**src/rtl/video_pkg.sv**
```systemverilog
// Shared defaults, state encoding and a counter-width helper for the
// video frame sequencer.
package video_pkg;

  localparam int H_ACTIVE_DEF  = 640;
  localparam int V_ACTIVE_DEF  = 480;
  localparam int DATA_W_DEF    = 8;
  localparam int FRAME_GAP_DEF = 16;

  typedef enum logic [2:0] {
    ST_IDLE   = 3'd0,
    ST_REARM  = 3'd1,
    ST_LAUNCH = 3'd2,
    ST_STREAM = 3'd3,
    ST_GAP    = 3'd4
  } seq_state_e;

  // Counter width for a count of n states, never narrower than one bit.
  function automatic int cnt_w(input int n);
    return (n > 1) ? $clog2(n) : 1;
  endfunction

endpackage

```
**src/rtl/video_pos_counter.sv**
```systemverilog
// Column/row position tracking for one frame; flags the first pixel,
// the end of each line and the expected final pixel.
module video_pos_counter
  import video_pkg::*;
#(
  parameter int H_ACTIVE = H_ACTIVE_DEF,
  parameter int V_ACTIVE = V_ACTIVE_DEF
) (
  input  logic clk,
  input  logic rst,
  input  logic clear,
  input  logic beat,
  output logic at_sof,
  output logic at_eol,
  output logic at_final
);

  localparam int CW = cnt_w(H_ACTIVE);
  localparam int RW = cnt_w(V_ACTIVE);
  localparam logic [CW-1:0] COL_LAST = CW'(H_ACTIVE - 1);
  localparam logic [RW-1:0] ROW_LAST = RW'(V_ACTIVE - 1);
  localparam logic [CW-1:0] COL_ONE  = CW'(1'b1);
  localparam logic [RW-1:0] ROW_ONE  = RW'(1'b1);

  logic [CW-1:0] col_q, col_d;
  logic [RW-1:0] row_q, row_d;

  // Next position: advance on each accepted beat, wrap at line and frame end.
  always_comb begin
    col_d = col_q;
    row_d = row_q;
    if (clear) begin
      col_d = '0;
      row_d = '0;
    end else if (beat) begin
      if (col_q == COL_LAST) begin
        col_d = '0;
        if (row_q == ROW_LAST) begin
          row_d = '0;
        end else begin
          row_d = row_q + ROW_ONE;
        end
      end else begin
        col_d = col_q + COL_ONE;
        row_d = row_q;
      end
    end else begin
      col_d = col_q;
      row_d = row_q;
    end
  end

  // Position registers.
  always_ff @(posedge clk) begin
    if (rst) begin
      col_q <= '0;
      row_q <= '0;
    end else begin
      col_q <= col_d;
      row_q <= row_d;
    end
  end

  assign at_sof   = (col_q == '0) && (row_q == '0);
  assign at_eol   = (col_q == COL_LAST);
  assign at_final = (col_q == COL_LAST) && (row_q == ROW_LAST);

endmodule

```
**src/rtl/video_frame_sequencer.sv**
```systemverilog
// Re-arms and launches a single-shot frame source once per frame and passes
// its pixels to the sink with zero latency, tagging start-of-frame and end-of-line.
module video_frame_sequencer
  import video_pkg::*;
#(
  parameter int H_ACTIVE  = H_ACTIVE_DEF,
  parameter int V_ACTIVE  = V_ACTIVE_DEF,
  parameter int DATA_W    = DATA_W_DEF,
  parameter int FRAME_GAP = FRAME_GAP_DEF
) (
  input  logic              clk,
  input  logic              rst,
  input  logic              run,
  input  logic              stop,
  input  logic [15:0]       cfg_frames,
  output logic              src_rst,
  output logic              src_start,
  input  logic [DATA_W-1:0] s_data,
  input  logic              s_valid,
  input  logic              s_last,
  output logic              s_ready,
  output logic [DATA_W-1:0] m_data,
  output logic              m_valid,
  output logic              m_user,
  output logic              m_last,
  input  logic              m_ready,
  output logic              busy,
  output logic              done,
  output logic [15:0]       frame_cnt,
  output logic              err_short,
  output logic              err_long
);

  localparam int GW = cnt_w(FRAME_GAP);
  localparam logic [GW-1:0] GAP_LAST = GW'(FRAME_GAP - 1);
  localparam logic [GW-1:0] GAP_ONE  = GW'(1'b1);

  seq_state_e    state_q, state_d;
  logic [15:0]   frames_q, frames_d;
  logic [15:0]   frame_cnt_q, frame_cnt_d;
  logic [GW-1:0] gap_q, gap_d;
  logic          err_short_q, err_short_d;
  logic          err_long_q, err_long_d;
  logic          done_q, done_d;
  logic          src_rst_q, src_rst_d;
  logic          src_start_q, src_start_d;
  logic          busy_q, busy_d;
  logic          stop_seen_q, stop_seen_d;

  logic        in_stream_s, beat_s, frame_end_s, clear_s;
  logic        at_sof_s, at_eol_s, at_final_s;
  logic [15:0] cnt_inc_s;

  assign in_stream_s = (state_q == ST_STREAM);
  assign s_ready     = in_stream_s & m_ready;
  assign m_valid     = in_stream_s & s_valid;
  assign m_data      = s_data;
  assign m_user      = m_valid & at_sof_s;
  assign m_last      = m_valid & at_eol_s;
  assign beat_s      = s_valid & s_ready;
  assign frame_end_s = beat_s & (s_last | at_final_s);
  assign cnt_inc_s   = frame_cnt_q + 16'd1;
  assign clear_s     = (state_d == ST_REARM) && (state_q != ST_REARM);

  video_pos_counter #(
    .H_ACTIVE (H_ACTIVE),
    .V_ACTIVE (V_ACTIVE)
  ) u_pos (
    .clk      (clk),
    .rst      (rst),
    .clear    (clear_s),
    .beat     (beat_s),
    .at_sof   (at_sof_s),
    .at_eol   (at_eol_s),
    .at_final (at_final_s)
  );

  // Sequencer next-state logic.
  always_comb begin
    state_d     = state_q;
    frames_d    = frames_q;
    frame_cnt_d = frame_cnt_q;
    gap_d       = gap_q;
    err_short_d = err_short_q;
    err_long_d  = err_long_q;
    stop_seen_d = stop_seen_q;
    done_d      = 1'b0;
    case (state_q)
      ST_IDLE: begin
        if (run) begin
          frames_d    = cfg_frames;
          frame_cnt_d = 16'd0;
          err_short_d = 1'b0;
          err_long_d  = 1'b0;
          stop_seen_d = 1'b0;
          state_d     = ST_REARM;
        end else begin
          state_d = ST_IDLE;
        end
      end
      ST_REARM:  state_d = ST_LAUNCH;
      ST_LAUNCH: state_d = ST_STREAM;
      ST_STREAM: begin
        stop_seen_d = stop_seen_q | stop;
        if (frame_end_s) begin
          frame_cnt_d = cnt_inc_s;
          gap_d       = '0;
          // A frame that ends off the expected final pixel is flagged either way.
          if (s_last && !at_final_s) begin
            err_short_d = 1'b1;
          end else begin
            err_short_d = err_short_q;
          end
          if (at_final_s && !s_last) begin
            err_long_d = 1'b1;
          end else begin
            err_long_d = err_long_q;
          end
          if ((frames_q != 16'd0) && (cnt_inc_s == frames_q)) begin
            state_d = ST_IDLE;
            done_d  = 1'b1;
          end else if (stop || stop_seen_q) begin
            state_d = ST_IDLE;
          end else begin
            state_d = ST_GAP;
          end
        end else begin
          state_d = ST_STREAM;
        end
      end
      ST_GAP: begin
        if (stop) begin
          state_d = ST_IDLE;
        end else if (gap_q == GAP_LAST) begin
          state_d = ST_REARM;
        end else begin
          gap_d   = gap_q + GAP_ONE;
          state_d = ST_GAP;
        end
      end
      default: state_d = ST_IDLE;
    endcase
    src_rst_d   = (state_d == ST_REARM);
    src_start_d = (state_d == ST_LAUNCH);
    busy_d      = (state_d != ST_IDLE);
  end

  // Sequencer state and registered outputs.
  always_ff @(posedge clk) begin
    if (rst) begin
      state_q     <= ST_IDLE;
      frames_q    <= 16'd0;
      frame_cnt_q <= 16'd0;
      gap_q       <= '0;
      err_short_q <= 1'b0;
      err_long_q  <= 1'b0;
      done_q      <= 1'b0;
      src_rst_q   <= 1'b0;
      src_start_q <= 1'b0;
      busy_q      <= 1'b0;
      stop_seen_q <= 1'b0;
    end else begin
      state_q     <= state_d;
      frames_q    <= frames_d;
      frame_cnt_q <= frame_cnt_d;
      gap_q       <= gap_d;
      err_short_q <= err_short_d;
      err_long_q  <= err_long_d;
      done_q      <= done_d;
      src_rst_q   <= src_rst_d;
      src_start_q <= src_start_d;
      busy_q      <= busy_d;
      stop_seen_q <= stop_seen_d;
    end
  end

  assign src_rst   = src_rst_q;
  assign src_start = src_start_q;
  assign busy      = busy_q;
  assign done      = done_q;
  assign frame_cnt = frame_cnt_q;
  assign err_short = err_short_q;
  assign err_long  = err_long_q;

endmodule

```
**config.mk**
```make
export PLATFORM = asap7
export DESIGN_NAME = video_frame_sequencer
export DESIGN_NICKNAME = d
export VERILOG_FILES = /design/src/rtl/video_pkg.sv /design/src/rtl/video_pos_counter.sv /design/src/rtl/video_frame_sequencer.sv
export SDC_FILE = /design/constraint.sdc
export NUM_CORES = 1
export LEC_CHECK = 0
export BUFFER_PORTS_ARGS = -buffer_cell BUFx2_ASAP7_75t_R
export CORE_MARGIN = 1.2
export CORE_UTILIZATION = 45
export CORNER = TC
export CTS_CLUSTER_SIZE = 14
export DETAILED_ROUTE_END_ITERATION = 10
export GPL_ROUTABILITY_DRIVEN = 0
export GPL_TIMING_DRIVEN = 0
export PLACE_DENSITY_LB_ADDON = 0.05
export SETUP_SLACK_MARGIN = 10.0
export SYNTH_ARGS = -nofsm -noshare
export SYNTH_HDL_FRONTEND = slang
export SYNTH_SLANG_ARGS = --single-unit
```
**constraint.sdc**
```tcl
# times in ps, capacitances in fF
create_clock -name clk -period 930 [get_ports clk]
set_clock_uncertainty 10 [all_clocks]
set_input_delay 93 -clock clk [delete_from_list [all_inputs] [get_ports clk]]
set_output_delay 93 -clock clk [all_outputs]
set_load 1 [all_outputs]
```
# Word-level counts from Yosys, hierarchy flattened
# Index checks and enable logic that the tools add are counted.
[op_classes] bitwise=10 n_reduce_logical=25 eq_ne=17 mux=25 addsub=4
[ops] operator="16-bit two-way mux" n=2
[ops] operator="16-bit one-hot mux with 2 select lines" n=1
[ops] operator="16-bit by 1-bit adder with 16-bit output, second input constant" n=1
[ops] operator="16-bit == test" n=1
[ops] operator="16-bit nonzero test" n=1
[ops] operator="3-bit two-way mux" n=5
[ops] operator="3-bit one-hot mux with 5 select lines" n=1
[ops] operator="4-bit two-way mux" n=3
[ops] operator="4-bit AND reduction" n=3
[ops] operator="10-bit by 1-bit adder with 10-bit output, second input constant" n=1
[ops] operator="10-bit == test, second input constant" n=1
[ops] operator="10-bit logical NOT" n=1
[ops] operator="10-bit two-way mux" n=1
[ops] operator="9-bit by 1-bit adder with 9-bit output, second input constant" n=1
[ops] operator="3-bit by 2-bit == test with 1-bit output, second input constant" n=3
[ops] operator="9-bit == test, second input constant" n=1
[ops] operator="9-bit logical NOT" n=1
[ops] operator="9-bit two-way mux" n=1
[ops] operator="4-bit one-hot mux with 2 select lines" n=1
[ops] operator="1-bit two-way mux" n=7
[ops] operator="1-bit AND" n=6
[ops] operator="3-bit by 1-bit == test with 1-bit output, second input constant" n=2
[ops] operator="1-bit logical AND" n=6
[ops] operator="2-bit by 1-bit inequality test with 1-bit output, second input constant" n=3
[ops] operator="17 further kinds" n=27
[word_totals] wordCells=94 regBits=65 out_inout_bits=34

# Longest topological paths before layout
# Gate-level depths: netlist of the first run.
[depth] word_depth=9 mapped_depth=9 mapped_depth_nobuf=7

# By module
# A second synthesis of the first run with hierarchy kept.
[hier_totals] hier_cells=467 area_unflattened_um2=57.547
[by_module_without_submodules] module="video_frame_sequencer" area_per_inst_um2=41.538 instances=1 seq_area_each_um2=13.414 cells_per_inst=339
[by_module_without_submodules] module="video_pos_counter" area_per_inst_um2=16.009 instances=1 seq_area_each_um2=5.540 cells_per_inst=128

# Worst setup path after synthesis of the first run
# Ideal clock, no wire load.
[synth_path] path_kind="reg-to-reg" startpoint="register u_pos.col_q[0]" endpoint="register u_pos.row_q[8]" setup_ps=14.5 path_slack_ps=518.3 synth_period_minus_slack_ps=411.7 required_time_ps=905.5 t_arrival_ps=387.2 stages_incl_launch_ff=8 n_path_buf=0 path_cell_list="DFFHQNx1 > OR4x1 > OR5x1 > OR4x1 > OR4x1 > OR4x1 > XOR2x2 > AND2x4"
[synth_via] elab_chain_len=9 word_cells_on_any_way=10 cone_classes="2 x eq/ne; 2 x mux; 2 x bitwise; 4 x reduce/logical"
[synth_rtl] element="start, declared" line="video_pos_counter.sv:25" text="logic [CW-1:0] col_q, col_d;"
[synth_rtl] element="start signal, assigned" line="video_pos_counter.sv:59" text="col_q <= col_d;"
[synth_rtl] element="10-bit == test *" line="video_pos_counter.sv:36, video_pos_counter.sv:66"
[synth_rtl] element="1-bit logical AND" line="video_pos_counter.sv:66" text="assign at_final = (col_q == COL_LAST) && (row_q == ROW_LAST);"
[synth_rtl] element="1-bit OR" line="video_frame_sequencer.sv:61" text="assign frame_end_s = beat_s & (s_last | at_final_s);"
[synth_rtl] element="1-bit AND" line="video_frame_sequencer.sv:61"
[synth_rtl] element="3-bit two-way mux" line="video_frame_sequencer.sv:105" text="if (frame_end_s) begin"
[synth_rtl] element="3-bit one-hot mux with 5 select lines" line="video_frame_sequencer.sv:88" text="case (state_q)"
[synth_rtl] element="3-bit by 1-bit == test with 1-bit output" line="video_frame_sequencer.sv:63" text="assign clear_s = (state_d == ST_REARM) && (state_q != ST_REARM);"
[synth_rtl] element="1-bit logical AND" line="video_frame_sequencer.sv:63"
[synth_rtl] element="2-bit OR reduction (no source line)"
[synth_rtl] element="end signal, assigned" line="video_pos_counter.sv:60" text="row_q <= row_d;"
[synth_rtl] element="end, declared" line="video_pos_counter.sv:26" text="logic [RW-1:0] row_q, row_d;"
# Mark *: on every way between the ends. The rest lies on a longest branch, timed or not.
# A chain may end at the register's enable or synchronous reset.

# Worst setup path after layout of the first run
# Same ends and word-level chain as after synthesis.

==> results of run 1 <==
## critical path, cell delays in order (launching register included)
cell and delay [ps]:
DFFHQNx1 72, OR4x1 61, OR5x1 64, OR4x1 64, OR4x1 59, OR4x1 44, XOR2x2 35, AND2x4 18
## stage by stage
step	cells	cell area (sq um)	util, %	hold slack (ps)
after global routing	574	61.7	54.0	44.9
after global placement	558	60.0	52.5	43.3
after CTS	574	61.7	54.0	44.2
after floorplan	425	53.7	-	41.5
after detailed placement	558	60.0	52.5	43.8
final	574	61.7	54.0	43.7
## worst paths after layout
path                  start        endpoint  slack [ps]
min reg2reg        err_long        err_long          44
max reg2reg  u_pos.col_q[0]  u_pos.row_q[8]         492
min                err_long        err_long          44
max          u_pos.col_q[0]  u_pos.row_q[8]         492
## sequential cells by signal, summed over array words and instances (netlist names)
name,count
src_rst,1
stop_seen_q,1
u_pos.row_q,9
busy,1
src_start,1
frame_cnt,16
u_pos.col_q,10
gap_q,4
done,1
state_q,3
frames_q,16
err_long,1
err_short,1
## cell families (layout without fill, tap and decap cells)
family / after synthesis / count (layout) / share of synthesized area [%]
AOI/OAI and AO/OA: 76 / 76 / 15.6
and+or+nand+nor: 176 / 176 / 30.8
buffers and inverters: 74 / 145 / 8.06
xor gates and xnor gates: 34 / 34 / 10.2
DFF: 65 / 65 / 35.3
## report_power, final
group	switching, uW	internal, uW	total [uW]
Clock	29.3	31.8	61.1
Combinational	22.5	24.6	47.1
Sequential	4.83	89.9	94.8
## metal layers
| metal | global-route usage [%] | up-vias |
|---|---|---|
| M1 | - | 1586 |
| M2 | 18.0 | 2072 |
| M3 | 14.0 | 186 |
| M4 | 2.20 | 52 |
| M5 | 3.29 | 0 |
| M6 | 0 | 0 |
| M7 | 0 | - |
## cell usage after synthesis, drive strengths merged
master and number:
AND5 2, AO21 13, AND2 19, NOR3 4
XNOR2 23, OAI21 14, OR3 27, OAI22 1
DFFHQN 65, AO32 1, AND3 28, NAND2 28
INV 44, NOR2 17, NAND3 1, AOI21 7
AO211 1, BUF 30, OR5 9, OR4 17
OA21 17, XOR2 11, AND4 11, OR2 13
OA211 22
## final cells by class
cell class                 count  area share, %
inverter                      44           3.12
tap                           78           3.69
timing repair buffer          55           6.50
clock buffer                  15           2.69
buffer                        30           3.90
clock inverter                 1          0.118
sequential                    65           30.7
multi-input combinational    286           49.3
==> flow_metrics.tcl, run 1 <==
set metrics [dict create \
    diodes 0 \
    finalHoldViolations 0 \
    cp.arrival_ps 481 \
    drt-vias-per-instance 6.79 \
    clock_latency_ps 62 \
    cts-resized-gates 0 \
    synth_area_sq_um 53.7 \
    core_sq_um 114 \
    post-cts-setup-buffers 0 \
    dieArea_sq_um 178 \
    mostFrequentLayoutCells "85 x BUFx2, 65 x DFFHQNx1, 44 x INVx1" \
    rsz0062_at_grt "no" \
    setup_ws_ps 492 \
    end_kind "flop" \
    cp_data_required_time_ps 973 \
    cts_made_buffers 9 \
    clkTransAtPathRegs_ps 21 \
    whs_path_depth 1 \
    syn2layout_area_growth_pct 14.9 \
    hp-class "reg -> reg" \
    report.power.total_uw 203 \
    ios 65 \
    grt_max_degree 11 \
    cp_max_fo 7 \
    cts.sink_count 65 \
    antenna_left 0 \
    drive_above_1_share_pct 41.7 \
    slew_violations 0 \
    synth_largest_area_cell "DFFHQNx1" \
    die_h_microns 13.3 \
    synth.avg_cell_area_sq_um 0.126 \
    ir_worst_vdd_mv 1.86 \
    rr_worst_depth 7 \
    relSlewSlack_pct 79.5 \
    nets 522 \
    maxCapViolCount 0 \
    synth_seq_cells 65 \
    fmax_ghz 2.28 \
    worst_pin_slew_ps 65.7 \
    cts_buffer_depth 2 \
    cts_max_level 3 \
    final_common_cell "BUFx2" \
    vias 3896 \
    multi_input_area_sq_um 30.4 \
    fin_crit_ps 438 \
    num_rows 39 \
    finalSetupViolCount 0 \
    criticalPathCategory "reg -> reg" \
    p_leak_uw 0.0581 \
    yosys_warnings 1 \
    synth_area_leaders "DFFHQNx1 35%, XNOR2x2 6.6%, OA211x2 4.8%" \
    nFillCells 678 \
    wl_m2_microns 470 \
    cts_tree "done" \
    grt_pass1_wl_microns 1760 \
    yosysSeqAreaShare_pct 35.3 \
    root_buffer "BUFx4" \
    port_buffers 55 \
    synthesis.nets 456 \
    dp_slack_ps 495 \
    dr_wl_m3_microns 495 \
    p_per_area_nw_per_um2 3290 \
    first_pass_iters 4 \
    regArea_sq_um 19.0 \
    drc 0 \
    finalSetupTns_ps 0 \
    outcome "finished clean" \
    track_usage_pct 7.63 \
    wl_m4_microns 82 \
    drt-initial-drc-count 93 \
    worst_setup_path_start_kind "flop" \
    die_w_microns 13.3 \
    hold_buffers 0 \
    grt_pass1_vias 3615 \
    yosysTopAreaCellShare_pct 35.3 \
    synth_cells 425 \
    grt-ovfl-total 0 \
    topRoutingLayerUsed "M5" \
    start_util_pct 47.0 \
    wl_per_cell_microns 1.91 \
    wl_microns 1100 \
    hpwl_microns 853 \
    synthDistinctLibCells 29 \
    final.period_utilization_pct 47.1 \
]
(Power assumes the default switching activity.)
==> run 2: changes to the inputs <==
Clock period 930 ps to 380 ps, I/O delays scaled along.
==> flow_metrics.tcl, run 2 (synthesis gave the netlist of run 1 again) <==
set metrics [dict create \
    nets 563 \
    syn2layout_area_growth_pct 21.3 \
    fin_crit_ps 394 \
    rr_startpoint "frame_cnt[2]" \
    dieArea_sq_um 178 \
    criticalPathCategory "reg -> reg" \
    p_leak_uw 0.0645 \
    drive_above_1_share_pct 46.6 \
    cts_made_buffers 9 \
    final_common_cell "BUFx2" \
    worst_setup_path_start_kind "flop" \
    start_util_pct 47.0 \
    grt-ovfl-total 0 \
    track_usage_pct 8.13 \
    grt_pass1_wl_microns 1860 \
    worst_pin_slew_ps 70.2 \
    cts_max_level 3 \
    cts_tree "done" \
    hp-start "rst" \
    p_per_area_nw_per_um2 7710 \
    reg2reg_slack_ps -14 \
    grt_max_degree 11 \
    clkTransAtPathRegs_ps 21 \
    root_buffer "BUFx4" \
    diodes 0 \
    antenna_left 0 \
    wl_microns 1160 \
    violations "negative setup slack" \
    cp_max_fo 7 \
    die_w_microns 13.3 \
    critical_path.startpoint "frame_cnt[2]" \
    finalSetupTns_ps -26.1 \
    end_kind "flop" \
    hold-path-endpoint "gap_q[1]" \
    dp_slack_ps -50.9 \
    num_rows 39 \
    whs_path_depth 3 \
    finalSetupViolCount 2 \
    grt_pass1_vias 3973 \
    cts.sink_count 65 \
    ir_worst_vdd_mv 4.82 \
    ios 65 \
    maxCapViolCount 0 \
    vias 4126 \
    hp-class "in -> reg" \
    mostFrequentLayoutCells "99 x BUFx2, 64 x DFFHQNx1, 44 x INVx1" \
    reg2reg_to "state_q[2]" \
    rsz0062_at_grt "yes" \
    finalHoldViolations 0 \
    relSlewSlack_pct 78.1 \
    port_buffers 55 \
    drt-initial-drc-count 74 \
    fmax_ghz 2.54 \
    cp_data_required_time_ps 428 \
    core_sq_um 114 \
    cp.arrival_ps 441 \
    slew_violations 0 \
    rr_worst_depth 8 \
    cts_buffer_depth 2 \
    first_pass_iters 4 \
    final.period_utilization_pct 104 \
    post-route-util_pct 57.0 \
    wl_per_cell_microns 1.89 \
    report.power.total_uw 502 \
    setup_ws_ps -13.7 \
    clock_latency_ps 64 \
    outcome "complete, but fails checks" \
    die_h_microns 13.3 \
    drc 0 \
    drt-vias-per-instance 6.72 \
    hpwl_microns 861 \
]
## run 2: cell count changes in the layout (fill, tap and decap cells not counted), sizes merged
cell | previous run | this run
BUF | 100 | 140
## run 2: where the power goes
part           internal [uW]  total [uW]  switching, uW
combinational           63.7         121           57.0
sequential               220         232           11.6
clock                   77.5         149           71.9
total                    361         502            141
## run 2: metrics by stage
stage | hold slack [ps] | cells | cell area (sq um)
global route | 5.05 | 614 | 65.1
global placement | 43.4 | 558 | 60.0
detailed placement | 43.6 | 558 | 60.0
finish | 6.53 | 614 | 65.1
CTS | 5.53 | 609 | 64.7
floorplan | 39.4 | 425 | 53.7
## run 2: layer usage
metal  share of wire, %  vias up  global-route usage, %  wire length, microns
M1                    -     1666                      -                     -
M2                   43     2233                   18.4                   505
M3                   47      171                   15.4                   541
M4                  5.9       54                   3.35                    69
M5                  3.8        2                   2.69                    44
M6                    0        0                      0                     0
M7                    0        -                      0                     0
## run 2: final cells by class
type,count,area [sq um]
Sequential cell,65,19.0
Clock buffer,14,1.63
Timing Repair Buffer,96,7.32
Buffer,30,2.51
Inverter,44,1.92
Tap cell,78,2.27
Multi-Input combinational cell,286,30.4
Clock inverter,1,0.0729
Fill cell,669,49.1
## run 2: worst max-delay path by stage
stage                           to  slack [ps]  cells after the start
finish                  state_q[2]         -14                      8
global route            state_q[2]         -20                      9
CTS                     state_q[2]         -13                      9
detailed placement  u_pos.row_q[8]         -51                      7
global placement    u_pos.row_q[7]         -51                      7
floorplan           u_pos.row_q[8]         -26                      7
## run 2: critical path: stages (launching register included)
cell and delay [ps]:
DFFHQNx1 66, OR4x1 56, OR4x1 45, BUFx6f 23, OR4x1 43, XNOR2x2 32, OR5x1 46, OR3x1 30
OA211x2 35
## run 2: timing repair
item	CTS	global route
resized for setup	4	2
hold endpoints to repair	22	0
hold buffers	19	0
setup buffers	17	5
pin swaps	11	3
endpoints found under the setup margin	13	5
gates cloned	0	0
==> run 3: changes to the inputs <==
Settings changed: SYNTH_HIERARCHICAL set to 1, SYNTH_MINIMUM_KEEP_SIZE set to 0.
==> flow_metrics.tcl, run 3 <==
set metrics [dict create \
    synthesis.nets 498 \
    fin_crit_ps 364 \
    worst_setup_path_start_kind "flop" \
    rr_startpoint "frame_cnt[0]" \
    final_common_cell "BUFx2" \
    first_pass_iters 3 \
    cts.sink_count 65 \
    die_h_microns 13.7 \
    worst_pin_slew_ps 77.1 \
    dieArea_sq_um 188 \
    yosysTopAreaCellShare_pct 32.9 \
    finalHoldViolations 0 \
    hp-class "in -> reg" \
    relSlewSlack_pct 75.9 \
    slew_violations 0 \
    synth_cells 467 \
    wl_per_cell_microns 1.93 \
    yosys_warnings 33 \
    p_per_area_nw_per_um2 6880 \
    worstSetupEndpoint "done" \
    wl_microns 1270 \
    vias 4580 \
    synth_largest_area_cell "DFFHQNx1" \
    reg2reg_slack_ps 16 \
    grt-ovfl-total 0 \
    placedCellCount 605 \
    rr_worst_depth 7 \
    critical_path.startpoint "frame_cnt[0]" \
    p_leak_uw 0.0668 \
    clkTransAtPathRegs_ps 25 \
    clock_latency_ps 64 \
    core_sq_um 124 \
    report.power.total_uw 478 \
    fin_cells 657 \
    hpwl_microns 945 \
    root_buffer "BUFx4" \
    mostFrequentLayoutCells "96 x BUFx2, 64 x DFFHQNx1, 58 x INVx1" \
    rsz0062_at_grt "no" \
    synthDistinctLibCells 33 \
    final.period_utilization_pct 95.8 \
    wl_m4_microns 85 \
    dr_wl_m3_microns 557 \
    drt-initial-drc-count 101 \
    start_util_pct 46.3 \
    end_kind "flop" \
    diodes 0 \
    cts_buffer_depth 2 \
    nFillCells 698 \
    die_w_microns 13.7 \
    ios 65 \
    yosysSeqAreaShare_pct 32.9 \
    cts_max_level 3 \
    synth.most_common_cell "DFFHQNx1" \
    outcome "finished clean" \
    cts_made_buffers 9 \
    antenna_left 0 \
    synth_area_sq_um 57.5 \
    grt_pass1_wl_microns 2000 \
    ir_worst_vdd_mv 3.98 \
    synth-async-reset-ratio_pct 0 \
    cp_max_fo 5 \
    nets 601 \
    port_buffers 56 \
    criticalPathCategory "reg -> reg" \
    maxCapViolCount 0 \
    grt_pass1_vias 4128 \
    fmax_ghz 2.75 \
    cp_data_required_time_ps 420 \
    synth_area_leaders "DFFHQNx1 33%, OA211x2 5.7%, OR3x1 5.5%" \
    track_usage_pct 8.15 \
    cp.arrival_ps 404 \
    reg2reg_to "done" \
    synth_seq_cells 65 \
    finalSetupViolCount 0 \
    yosys_most_used_dff "DFFHQNx1" \
    wl_m2_microns 578 \
    grt_max_degree 13 \
    cts_tree "done" \
    synth.avg_cell_area_sq_um 0.123 \
    drt-vias-per-instance 6.97 \
    drc 0 \
    timing.hold.ws_ps 5.53 \
    drive_above_1_share_pct 43.1 \
    synth_common_cells "65 x DFFHQNx1, 58 x INVx1, 36 x OR3x1, 35 x NAND2x1, 28 x OA211x2" \
    num_rows 41 \
    syn2layout_area_growth_pct 20.7 \
    regArea_sq_um 19.0 \
    multi_input_area_sq_um 33.5 \
]
-- run 3: cell types whose count changed after synthesis, moves of 5 or more --
cell     change
AND2x2       -5
AND5x1       +9
AO21x1      +10
INVx1       +14
NAND2x1      +7
OA211x2      +6
OAI21x1      -5
OR2x2        -5
OR3x1        +9
XOR2x2       -5
-- run 3: logic make-up (layout without fill, tap and decap cells) --
| group | Yosys count | count (layout) | share of synthesized area [%] |
|---|---|---|---|
| flops | 65 | 65 | 32.9 |
| simple gates | 191 | 191 | 32.6 |
| buf+inv | 92 | 200 | 9.25 |
| compound gates | 94 | 94 | 18.2 |
| xor+xnor | 25 | 25 | 6.99 |
-- run 3: stage by stage --
step | area, sq um | utilization (%) | worst slack [ps] | TNS [ps]
after floorplan | 57.5 | - | 22.2 | 0
after detailed placement | 64.0 | 51.5 | -9.55 | -37.7
after global placement | 64.0 | 51.5 | -9.34 | -40.4
after CTS | 67.8 | 54.5 | 7.72 | 0
after global routing | 69.4 | 55.9 | 9.76 | 0
final | 69.4 | 55.9 | 16.0 | 0
-- run 3: worst min path at each step --
stage                               from             end  depth (start not counted)
after floorplan           u_pos/row_q[4]  u_pos/row_q[4]                          1
after global placement    u_pos/row_q[4]  u_pos/row_q[4]                          1
after detailed placement  u_pos/row_q[4]  u_pos/row_q[4]                          1
after CTS                           stop     stop_seen_q                          3
after global routing                stop     stop_seen_q                          3
final                               stop     stop_seen_q                          3
-- run 3: metal layers --
layer | track usage [%] | share of wire [%]
M7 | 0 | 0
M3 | 14.3 | 44
M2 | 20.6 | 46
M5 | 2.93 | 3.7
M6 | 0 | 0
M4 | 2.15 | 6.7
-- run 3: critical path: stages, from the launching register on --
cell and delay [ps]:
DFFHQNx1 57, BUFx6f 22, OR5x2 65, OR3x1 44, OR3x1 36, XNOR2x2 32, AND5x1 43, AND5x2 40
-- run 3: timing repair --
action                                  in CTS  in global routing
gates cloned                                 0                  0
endpoints found under the setup margin      18                 26
hold buffers                                16                  0
endpoints found under the hold margin       16                  0
pin swaps                                    1                 11
setup buffers                                5                 15
resized for setup                            2                  7
-- run 3: power by group --
part / switching, uW / internal, uW
registers: 8.31 / 211
clock network: 81.5 / 95.9
logic: 36.2 / 44.6
-- run 3: final cells by class --
cell class / instances / area share (%)
plain buffers: 34 / 4.20
clock buffers: 12 / 2.54
clock inverters: 4 / 0.504
inverters: 58 / 3.65
multi-input cells: 310 / 48.3
flip-flops and latches: 65 / 27.3
well taps: 82 / 3.44
repair buffers: 92 / 10.1
